File: src/rtl/led_pkg.sv
// Shared definitions for the LED bank arbiter and related status muxes.
package led_pkg;

   typedef enum logic {
      IDLE  = 1'b0,
      GRANT = 1'b1
   } arb_state_e;

   localparam int                           LED_W_DEFAULT        = 8;
   localparam logic [LED_W_DEFAULT-1:0]     IDLE_PATTERN_DEFAULT = 8'h01;

endpackage

File: src/rtl/led_bank_arbiter_rr_pick.sv
// Combinational round-robin picker: first request above ptr (wrapping), with
// an exclude mask so the current owner can be skipped on handover.
module rr_pick #(
   parameter int NUM_REQ = 4,
   parameter int IDX_W   = $clog2(NUM_REQ)
) (
   input  logic [NUM_REQ-1:0] req,
   input  logic [IDX_W-1:0]   ptr,
   input  logic [NUM_REQ-1:0] exclude,
   output logic               valid,
   output logic [IDX_W-1:0]   winner
);

   logic [NUM_REQ-1:0] cand;
   logic [IDX_W-1:0]   idx;

   always_comb begin
      valid  = 1'b0;
      winner = '0;
      idx    = '0;
      cand   = req & ~exclude;
      // i runs 1..NUM_REQ so ptr itself is considered last
      for (int i = 1; i <= NUM_REQ; i++) begin
         idx = IDX_W'((int'(ptr) + i) % NUM_REQ);
         if (!valid && cand[idx]) begin
            valid  = 1'b1;
            winner = idx;
         end
      end
   end

endmodule

File: src/rtl/led_bank_arbiter.sv
// Round-robin owner of the board LED bank with a minimum dwell per grant so
// each status source stays readable; led_o is the registered owner pattern.
module led_bank_arbiter
   import led_pkg::*;
#(
   parameter int               NUM_REQ      = 4,
   parameter int               LED_W        = LED_W_DEFAULT,
   parameter int               DWELL_CYCLES = 25000000,
   parameter logic [LED_W-1:0] IDLE_PATTERN = LED_W'(IDLE_PATTERN_DEFAULT)
) (
   input  logic                     clk_25mhz,
   input  logic                     rst_n,
   input  logic [NUM_REQ-1:0]       req_i,
   input  logic [NUM_REQ*LED_W-1:0] pattern_i,
   output logic [NUM_REQ-1:0]       grant_o,
   output logic [LED_W-1:0]         led_o,
   output logic                     busy_o,
   output logic                     done_o
);

   localparam int               IDX_W    = $clog2(NUM_REQ);
   localparam int               CNT_W    = $clog2(DWELL_CYCLES);
   localparam logic [CNT_W-1:0] RELOAD   = CNT_W'(DWELL_CYCLES - 1);
   localparam logic [IDX_W-1:0] LAST_IDX = IDX_W'(NUM_REQ - 1);

   arb_state_e         state, state_next;
   logic [IDX_W-1:0]   ptr, ptr_next;       // last winner; is the owner while in GRANT
   logic [CNT_W-1:0]   cnt, cnt_next;
   logic [NUM_REQ-1:0] grant_next, exclude;
   logic [LED_W-1:0]   led_next;
   logic               done_next, owner_req, pick_valid;
   logic [IDX_W-1:0]   pick_idx;
   logic [LED_W-1:0]   pat [NUM_REQ];

   for (genvar k = 0; k < NUM_REQ; k++) begin : g_pat
      assign pat[k] = pattern_i[k*LED_W +: LED_W];
   end

   assign owner_req = req_i[ptr];
   assign exclude   = (state == GRANT && owner_req) ? (NUM_REQ'(1) << ptr) : '0;

   rr_pick #(
      .NUM_REQ (NUM_REQ),
      .IDX_W   (IDX_W)
   ) u_pick (
      .req     (req_i),
      .ptr     (ptr),
      .exclude (exclude),
      .valid   (pick_valid),
      .winner  (pick_idx)
   );

   always_comb begin
      state_next = state;
      ptr_next   = ptr;
      cnt_next   = cnt;
      grant_next = grant_o;
      done_next  = 1'b0;
      case (state)
         IDLE: begin
            if (pick_valid) begin
               state_next = GRANT;
               ptr_next   = pick_idx;
               cnt_next   = RELOAD;
               grant_next = NUM_REQ'(1) << pick_idx;
            end
         end
         GRANT: begin
            // Owner release wins over dwell expiry
            if (!owner_req) begin
               done_next = 1'b1;
               if (pick_valid) begin
                  ptr_next   = pick_idx;
                  cnt_next   = RELOAD;
                  grant_next = NUM_REQ'(1) << pick_idx;
               end else begin
                  state_next = IDLE;
                  grant_next = '0;
               end
            end else if (cnt == '0) begin
               cnt_next = RELOAD;
               if (pick_valid) begin
                  done_next  = 1'b1;
                  ptr_next   = pick_idx;
                  grant_next = NUM_REQ'(1) << pick_idx;
               end
            end else begin
               cnt_next = cnt - CNT_W'(1);
            end
         end
         default: state_next = IDLE;
      endcase
      led_next = (state == GRANT && state_next == GRANT) ? pat[ptr] : IDLE_PATTERN;
   end

   always_ff @(posedge clk_25mhz or negedge rst_n) begin
      if (!rst_n) begin
         state   <= IDLE;
         ptr     <= LAST_IDX;
         cnt     <= '0;
         grant_o <= '0;
         led_o   <= IDLE_PATTERN;
         done_o  <= 1'b0;
      end else begin
         state   <= state_next;
         ptr     <= ptr_next;
         cnt     <= cnt_next;
         grant_o <= grant_next;
         led_o   <= led_next;
         done_o  <= done_next;
      end
   end

   assign busy_o = (state == GRANT);

endmodule

File: config.mk
export PLATFORM = asap7
export DESIGN_NAME = led_bank_arbiter
export DESIGN_NICKNAME = d
export VERILOG_FILES = /design/src/rtl/led_pkg.sv /design/src/rtl/led_bank_arbiter_rr_pick.sv /design/src/rtl/led_bank_arbiter.sv
export SDC_FILE = /design/constraint.sdc
export NUM_CORES = 1
export LEC_CHECK = 0
export ABC_AREA = 1
export BUFFER_PORTS_ARGS = -buffer_cell BUFx2_ASAP7_75t_R
export CAP_MARGIN = 10
export CELL_PAD_IN_SITES_DETAIL_PLACEMENT = 1
export CELL_PAD_IN_SITES_GLOBAL_PLACEMENT = 2
export CORE_UTILIZATION = 35
export CORNER = WC
export DETAILED_ROUTE_END_ITERATION = 10
export PLACE_DENSITY_LB_ADDON = 0.1
export SETUP_SLACK_MARGIN = 50.0
export SKIP_LAST_GASP = 1
export SLEW_MARGIN = 20
export SYNTH_ARGS = -nofsm -noshare
export SYNTH_HDL_FRONTEND = slang
export SYNTH_SLANG_ARGS = --single-unit
File: constraint.sdc
# times in ps, capacitances in fF
create_clock -name clk_25mhz -period 480 [get_ports clk_25mhz]
set_input_delay 72 -clock clk_25mhz [delete_from_list [all_inputs] [get_ports clk_25mhz]]
set_output_delay 72 -clock clk_25mhz [all_outputs]
set_load 1 [all_outputs]
# Word-level counts from Yosys, hierarchy flattened
# Index checks and enable logic that the tools add are counted.
dict set report classes {
  magnitude_cmp 6
  n_mul 0
  bitwise_logic 4
  eq_ne 1
  n_reduce_logical 9
  addsub 5
  div 0
  n_mux 42
  shift 2
}
# cell count
set op_table {}
lappend op_table {{25-bit 2-to-1 mux} 3}
lappend op_table {{25-bit one-hot mux with 2 select lines} 1}
lappend op_table {{25-bit zero test} 1}
lappend op_table {{25-bit by 1-bit subtractor with 25-bit output, second input constant} 1}
lappend op_table {{8-bit 2-to-1 mux} 3}
lappend op_table {{4-bit 2-to-1 mux} 5}
lappend op_table {{8-bit binary-select mux with 2-bit select} 1}
lappend op_table {{2-bit by 3-bit < comparator with 1-bit output, second input constant} 5}
lappend op_table {{1-bit 2-to-1 mux} 14}
lappend op_table {{2-bit 2-to-1 mux} 7}
lappend op_table {{1-bit binary-select mux with 2-bit select} 5}
lappend op_table {{4-bit one-hot mux with 2 select lines} 1}
lappend op_table {{1-bit by 2-bit left shift with 4-bit output, first input constant} 2}
lappend op_table {{1-bit logical AND} 5}
lappend op_table {{2-bit by 1-bit adder with 2-bit output, second input constant} 2}
lappend op_table {{2-bit adder, second input constant} 2}
lappend op_table {{4-bit AND} 1}
lappend op_table {{4-bit NOT} 1}
lappend op_table {{2-bit one-hot mux with 2 select lines} 1}
lappend op_table {{3-bit greater-or-equal comparator, second input constant} 1}
lappend op_table {{1-bit zero test} 3}
lappend op_table {{3-bit by 2-bit != test with 1-bit output, second input constant} 1}
lappend op_table {{2-bit NOT with 3-bit output} 1}
lappend op_table {{1-bit one-hot mux with 2 select lines} 1}
lappend op_table {{1-bit NOT} 1}
dict set report totals {
  mem_count 0
  inputBits 38
  ram_bits 0
  output_inout_bits 14
  latch_bits 0
  elab_cells 75
  rom_bits 0
  ff_bits 41
}

# Logic depth before layout (Yosys ltp)
# Gate-level depths: netlist of run 1.
dict set report logic_depth {
  word_depth 23
  mapped_depth 12
  mapped_depth_nobuf 11
}

# Hierarchy
# From an unflattened synthesis of run 1, not the netlist that was laid out.
dict set report unflattened {
  cells_unflattened 362
  hier_area_um2 47.852
}
# mod area_each_um2 seq_area_each_um2 instances cells_each
set modules_own_cells {}
lappend modules_own_cells {led_bank_arbiter 40.562 15.542 1 294}
lappend modules_own_cells {rr_pick 7.290 0.000 1 68}

# Worst setup path before layout of run 1
# Ideal clock, no wire load.
dict set report synth_timing {
  path_kind {register to register}
  startpoint {register cnt[0]}
  endpoint {register grant_o[1]}
  arrival_time_ps 437.5
  stages_incl_launch_ff 10
  path_buffers 0
  synth_period_minus_slack_ps 475.1
  path_slack_ps 4.9
  required_time_ps 442.4
  setup_time_ps 37.6
  path_cell_list {DFFASRHQNx1 NAND2x2 NOR2x1 NAND2x2 NOR2x2 NAND2x1 NOR2x1 AOI21x1 OAI21x1 OAI21x1}
}
dict set report synth_via {
  elab_chain_len 2
}
# item line
set synth_lines {}
lappend synth_lines {{from (decl)} led_bank_arbiter.sv:28} ;# logic [CNT_W-1:0] cnt, cnt_next;
lappend synth_lines {{from (signal assigned)} led_bank_arbiter.sv:107} ;# cnt <= cnt_next;
lappend synth_lines {{25-bit zero test} led_bank_arbiter.sv:80} ;# end else if (cnt == '0) begin
lappend synth_lines {{3-bit by 2-bit != test with 1-bit output (no source line)} -}
lappend synth_lines {{to (signal assigned)} led_bank_arbiter.sv:108} ;# grant_o <= grant_next;
lappend synth_lines {{to (decl)} led_bank_arbiter.sv:15} ;# output logic [NUM_REQ-1:0] grant_o,
# No other way between the ends.
# A chain may end at the register's enable or synchronous reset.

# Final worst setup path of run 1
dict set report layout_timing {
  startpoint {register ptr[0]}
  endpoint {register cnt[14]}
}
dict set report layout_via {
  elab_chain_len 21
  word_cells_on_any_way 32
  cone_classes {4 x add/sub; 1 x shift; 18 x mux; 2 x bitwise; 7 x reduce/logical}
}
# item line
set layout_lines {}
lappend layout_lines {{from (decl)} led_bank_arbiter.sv:27} ;# logic [IDX_W-1:0] ptr, ptr_next;
lappend layout_lines {{from (signal assigned)} led_bank_arbiter.sv:106} ;# ptr <= ptr_next;
lappend layout_lines {{1-bit binary-select mux with 2-bit select} led_bank_arbiter.sv:39} ;# assign owner_req = req_i[ptr];
lappend layout_lines {{1-bit 2-to-1 mux (not written as such)} led_bank_arbiter.sv:39}
lappend layout_lines {{1-bit logical AND} led_bank_arbiter.sv:40} ;# assign exclude = (state == GRANT && owner_req) ? (NUM_REQ'(1) << ptr) : '0;
lappend layout_lines {{4-bit 2-to-1 mux} led_bank_arbiter.sv:40}
lappend layout_lines {{4-bit NOT} led_bank_arbiter_rr_pick.sv:21} ;# cand = req & ~exclude;
lappend layout_lines {{4-bit AND} led_bank_arbiter_rr_pick.sv:21}
lappend layout_lines {{1-bit binary-select mux with 2-bit select} led_bank_arbiter_rr_pick.sv:25} ;# if (!valid && cand[idx]) begin
lappend layout_lines {{1-bit 2-to-1 mux (not written as such)} led_bank_arbiter_rr_pick.sv:25}
lappend layout_lines {{[... 6 more ...]} -}
lappend layout_lines {{1-bit 2-to-1 mux} led_bank_arbiter_rr_pick.sv:25}
lappend layout_lines {{1-bit zero test} led_bank_arbiter_rr_pick.sv:25}
lappend layout_lines {{1-bit logical AND} led_bank_arbiter_rr_pick.sv:25}
lappend layout_lines {{1-bit 2-to-1 mux} led_bank_arbiter_rr_pick.sv:25}
lappend layout_lines {{25-bit 2-to-1 mux} -}
lappend layout_lines {{25-bit 2-to-1 mux} led_bank_arbiter.sv:70} ;# if (!owner_req) begin
lappend layout_lines {{25-bit one-hot mux with 2 select lines *} led_bank_arbiter.sv:59} ;# case (state)
lappend layout_lines {{named net cnt_next[14]} led_bank_arbiter.sv:28}
# Mark *: on every way through the listed nets, which the timed path passes. The rest lies on a longest branch. The select of a mux whose other input is x is not followed.

==> run metrics, run 1 <==
highest routed layer=M5; ant diodes=0; Fin. Hold Viols=0; R2R setup slack=30 ps; Worst Skew=around 5.8 ps; startpoint types=flip-flop; Chip Width=13.1 um; setup ws final=29.7 ps; Vias=3183; pre-CTS WS=roughly 7.1 ps; wire per inst=approximately 1.7 um; Pins Over Slew Limit=0; DR DRC count=0; Worst path max stage delay=roughly 100 ps; starting density of the core=0.362; hold_buf cts=0; CP startpoint=ptr[0]$_DFFE_PN1P_; fmax=2.22 GHz; cell count after synthesis=311; largest net degree at the start of global routing=27; DP Wirelength=712 um; Layout Nets=slightly below 500; CTS tree=built; fin crit share=0.938; unrepaired setup endpoints after global routing=true; routed wl M3=458 um; Die ar.=172 um2; vias per std cell=5.99; final setup fails=0; final hold slack=13.1 ps; initial DRC count=32; Final Instance Area=55.7 um2; Yosys cell types=32; dpl cells=500; CP max FO=8; critical setup path kind=reg -> reg; crit path DAT=between 500 and 600 ps; Pleak=605 nW; FFs w/ async S/R, synth=1.00; maximum VDD drop=3.28 mV; Syn. warnings=1; Crit. End Element=flip-flop; Final Critical Period=450 ps; worst r2r src=ptr[0]$_DFFE_PN1P_; Ports=52; Post-Route WL=923 um; area grow syn2layout=28.8%; relative slew slack=0.399; Root Driver=BUFx4; Critical-path top delay cell=DFFASRHQNx1; crit-path most repeated cell=NAND2x2; reg2reg path depth=11; TritonCTS Sinks=41; Synth Flop Type=DFFASRHQNx1; PortBufs=51; Reg clk slew, reported paths=between 30 and 40 ps; P per Cell Area=between 8000 and 9000 mW/mm2; share of cells above drive strength 1=0.452; Global Route Usage Sum=0.0677; Clock Path Buffers=2; status=complete, no violations; synthesized area=roughly 43 um2; Final Wtd Congestion=0.539; Mapped Avg Cell Area=around 0.14 um2; CP Cell Sequence=BUFx6f, INVx11, NAND2x2, NAND2x2, NOR2x2, INVx2, NOR2x2, NAND2x2, INVx8, OA21x2, NAND2x2; Critical Path RT=536 ps; Seq cells post-synth=41; total clock buffers created by CTS=5; setup TNS=0 ps; crit path capture=cnt[14]$_DFF_PN0_; worst min-delay path category=in -> async; FILL cells=around 830; Post-DP Area=51.8 um2; Congestion Overflow GR=0; num rows=40; sequential area share after synthesis=0.360; core area=120 um2; vias in the first global route=3235; first-pass GRT wire length=1530 um; Clk Latency, worst-skew pair=82 ps; DRT antenna net count=0; DRT M2 WL=between 300 and 400 um; Slew @ Worst Pin=192 ps; M4 wire len=about 36 um; TritonRoute pass-1 iters=3; H-tree lvl count=2; chip height=13.1 um; Max Cap Violations=0; r2r endpoint=cnt[14]$_DFF_PN0_; fin cells=531
[how the worst min path moves through the flow]
stage	endpoint	slack, ps
finish	grant_o[1]$_DFFE_PN0P_	13
global route	grant_o[1]$_DFFE_PN0P_	16
CTS	grant_o[1]$_DFFE_PN0P_	16
detailed placement	cnt[2]$_DFF_PN0_	89
global placement	cnt[2]$_DFF_PN0_	88
floorplan	led_o[0]$_DFF_PN1_	29
[layout make-up]
type	count	area, um2	area share
Multi-Input combinational cell	215	24.3	0.437
Sequential cell	41	15.5	0.279
Timing Repair Buffer	103	8.53	0.153
Tap cell	80	2.33	0.0419
Inverter	43	2.26	0.0406
Tie cell	41	1.79	0.0322
Clock buffer	6	0.714	0.0128
Timing Repair inverter	1	0.0875	0.00157
Clock inverter	1	0.0729	0.00131
[cells by family (layout without fill, tap and decap cells)]
group | Yosys count | count (layout) | share of synthesized area
other | 1 | 41 | 0.00101
AND/OR/NAND/NOR | 102 | 102 | 0.241
XOR/XNOR | 15 | 15 | 0.0556
flip-flops | 41 | 41 | 0.360
AO/OA/AOI/OAI | 98 | 98 | 0.258
buffers and inverters | 54 | 154 | 0.0843
[timing repair]
item / 4_1_cts / 5_1_grt
cloned: 1 / 0
setup buffers: 20 / 3
gates resized for setup: 16 / 7
pin swaps: 10 / 19
setup endpoints to repair: 31 / 40
[power by group]
group	internal, W	total, W	switching (W)
registers	0.0000938	0.000102	0.00000814
logic	0.000154	0.000328	0.000174
clock network	0.0000223	0.0000487	0.0000264
total	0.000270	0.000479	0.000209
[sequential cells by signal, indices dropped and copies added, names as in the netlist]
register / cells
busy_o: 1
grant_o: 4
done_o: 1
cnt: 25
ptr: 2
led_o: 8
[cell usage after synthesis, drive strengths merged (2+ instances only)]
library cell | number | area, um2
NAND2 | 54 | 5.25
OA21 | 45 | 4.59
INV | 43 | 2.19
DFFASRHQN | 41 | 15.5
NOR2 | 24 | 2.45
OAI21 | 17 | 1.98
AOI22 | 11 | 1.60
BUF | 11 | 1.46
XOR2 | 11 | 1.76
AND3 | 9 | 0.787
AOI21 | 9 | 1.05
AO21 | 7 | 0.612
NAND3 | 6 | 0.962
OAI22 | 6 | 0.875
XNOR2 | 4 | 0.642
AO22 | 3 | 0.437
OR3 | 3 | 0.262
NOR3 | 2 | 0.321
[worst max-delay path: cells and delay by family (launching register included)]
| kind | cells | cell delay, ps |
|---|---|---|
| buffers and inverters | 4 | 114 |
| AO/OA/AOI/OAI | 1 | 47 |
| flip-flops | 1 | 104 |
| AND/OR/NAND/NOR | 6 | 152 |
[metal layers]
| layer | up-vias | global-route usage |
|---|---|---|
| M7 | - | 0 |
| M6 | 0 | 0 |
| M5 | 0 | 0.0238 |
| M4 | 36 | 0.0151 |
| M3 | 96 | 0.139 |
| M2 | 1791 | 0.151 |
| M1 | 1260 | - |
[placed cells by master, fill, tap and decap left out, types with 11 or more instances in the layout]
cell type and instances:
AOI22x1 11, XOR2x2 11, OAI21x1 17, TIEHIx1 41
OA21x2 45, NAND2x2 11, NAND2x1 43, NOR2x1 16
INVx1 34, DFFASRHQNx1 41, BUFx2 85
[per-stage QoR]
step	power, W	util
detailed placement	0.000385	0.434
global placement	0.000383	0.434
floorplan	0.000347	-
global route	0.000501	0.466
CTS	0.000477	0.461
finish	0.000479	0.466
No activity file was read; power rests on OpenSTA's default activity.
==> inputs of run 2 (changes only) <==
--- a/config.mk
+++ b/config.mk
@@ -13,6 +13,7 @@
 export CORE_UTILIZATION = 35
 export CORNER = WC
 export DETAILED_ROUTE_END_ITERATION = 10
+export MAX_ROUTING_LAYER = M5
 export PLACE_DENSITY_LB_ADDON = 0.1
 export SETUP_SLACK_MARGIN = 50.0
 export SKIP_LAST_GASP = 1
==> run 2 against run 1 <==
  * Sequential share of layout area is 0.50 points lower
  * Fmax shrank 0.32%
  * Clock power grew 0.8%
  * Count of clock-buffer cells in the layout did not move
  * Cell count increased by 2.1%
  * Global-route usage increased by 2.3 points
  * Die area unchanged
  * Sequential power about the same
  * Setup slack worse by 1.4 ps
  * Highest routed layer unchanged
  * Non-clock buffer count grew 11
  * Sequential cell count unchanged
  * Total power up 1.7%
==> run metrics, run 2 (synthesized netlist as in run 1, its figures left out) <==
largest registers=cnt (25), led_o (8), grant_o (4) (unchanged); area grow syn2layout=31.2% (was 28.8%); Final Critical Period=452 ps (was 450 ps); chip height=13.1 um (unchanged); Reg with most FFs=cnt (unchanged); Congestion Overflow GR=0 (unchanged); vias in the first global route=3207 (was 3235); Chip Width=13.1 um (unchanged); Root Driver=BUFx4 (unchanged); num rows=40 (unchanged); CTS tree=built (unchanged); P per Cell Area=8590 mW/mm2 (was 8600 mW/mm2); CP max FO=8 (unchanged); ant diodes=0 (unchanged); wire per inst=1.75 um (was 1.74 um); DP Wirelength=715 um (was 712 um); starting density of the core=0.362 (unchanged); total clock buffers created by CTS=5 (unchanged); Ports=52 (unchanged); fmax=2.21 GHz (was 2.22 GHz); Pleak=623 nW (was 605 nW); H-tree lvl count=2 (unchanged); Power, Total=0.000487 W (was 0.000479 W); Pins Over Slew Limit=0 (unchanged); commonest non-fill, non-tap cell in the layout=BUFx2 (unchanged); status=complete, no violations (unchanged); Post-Route WL=946 um (was 923 um); worst min-delay path category=in -> async (unchanged); DRT antenna net count=0 (unchanged); DR DRC count=0 (unchanged); final setup fails=0 (unchanged); CP startpoint=ptr[0]$_DFFE_PN1P_ (unchanged); Layout Nets=500 (was 489); initial DRC count=18 (was 32); vias per std cell=5.89 (was 5.99); maximum VDD drop=3.01 mV (was 3.28 mV); core area=120 um2 (unchanged); largest net degree at the start of global routing=27 (unchanged); critical setup path kind=reg -> reg (unchanged); first-pass GRT wire length=1570 um (was 1530 um); commonest cells after routing, fill and taps aside=96 x BUFx2, 45 x OA21x2, 41 x DFFASRHQNx1, 41 x TIEHIx1, 39 x NAND2x1 (was 85 x BUFx2, 45 x OA21x2, 43 x NAND2x1); unrepaired setup endpoints after global routing=true (unchanged); PortBufs=51 (unchanged); max reg flops=25 (unchanged); fin crit share=0.941 (was 0.938); startpoint types=flip-flop (unchanged); crit path DAT=508 ps (was 506 ps); Die ar.=172 um2 (unchanged); TritonRoute pass-1 iters=3 (unchanged); Final Wtd Congestion=0.564 (was 0.539); Critical Path RT=536 ps (about the same); share of cells above drive strength 1=0.478 (was 0.452); Fin. Hold Viols=0 (unchanged); Crit. End Element=flip-flop (unchanged); worst r2r src=ptr[0]$_DFFE_PN1P_ (unchanged); final hold slack=14.2 ps (was 13.1 ps); Global Route Usage Sum=0.0903 (was 0.0677); Core Util, Final=0.474 (was 0.466); Max Cap Violations=0 (unchanged); setup TNS=0 ps (unchanged); relative slew slack=0.377 (was 0.399); Vias=3192 (was 3183); Reg clk slew, reported paths=38 ps (was 37 ps); Worst Skew=6.23 ps (was 5.79 ps); Clock Path Buffers=2 (unchanged); TritonCTS Sinks=41 (unchanged); hold_buf cts=0 (unchanged); Slew @ Worst Pin=199 ps (was 192 ps); Clk Latency, worst-skew pair=82 ps (about the same)
[run 2: repair_timing]
| item | CTS | global route |
|---|---|---|
| gates resized for setup | 26 | 9 |
| endpoints found under the setup margin | 31 | 37 |
| pin swaps | 13 | 17 |
| setup buffers | 27 | 7 |
| cloned | 1 | 0 |
| hold endpoints to repair | 0 | 0 |
[run 2: final cells by class]
class                      instances  area [um2]
clock buffer                       6       0.714
clock inverter                     1      0.0729
fill                             839        62.9
inverter                          43        2.27
multi-input combinational        215        24.6
sequential                        41        15.5
tap                               80        2.33
tie                               41        1.79
timing repair buffer             114        9.21
timing repair inverter             1       0.117
[run 2: path summary, 6_finish.rpt]
| path | cells after the start | endpoint | slack (ps) |
|---|---|---|---|
| setup / recovery | 12 | cnt[14]$_DFF_PN0_ | 28 |
| setup reg to reg | 12 | cnt[14]$_DFF_PN0_ | 28 |
| hold / removal | 1 | grant_o[1]$_DFFE_PN0P_ | 14 |
| min in group clk_25mhz | 3 | led_o[6]$_DFF_PN0_ | 52 |
| hold reg to reg | 1 | cnt[5]$_DFF_PN0_ | 95 |
| max in group asynchronous | 2 | cnt[16]$_DFF_PN0_ | 317 |
[run 2: stage by stage]
stage	setup slack, ps	instances	instance area [um2]
final	28.3	542	56.7
after global routing	11.1	542	56.7
after CTS	31.2	535	55.9
after detailed placement	5.09	500	51.8
after global placement	15.9	500	51.8
after floorplan	7.72	351	45.1
[run 2: power by group]
group / switching [W] / internal [W]
registers: 0.00000832 / 0.0000938
clock network: 0.0000268 / 0.0000223
logic: 0.000179 / 0.000157
[run 2: routing by layer]
metal  up-vias  track usage  routed length [um]
M2        1782        0.153                 396
M6           0            -                   0
M4          37       0.0149                  33
M1        1282            -                   -
M7           -            -                   0
M3          91        0.147                 481
M5           0       0.0217                  35
[run 2: critical path, stage by stage (launching register included)]
cell	delay (ps)
DFFASRHQNx1	104
BUFx6f	47
INVx11	20
NAND2x1	21
NAND2x2	24
NOR2x2	23
INVx2	17
NOR2x2	20
NAND2x2	35
BUFx6f	36
INVx8	14
OA21x2	41
NAND2x2	17
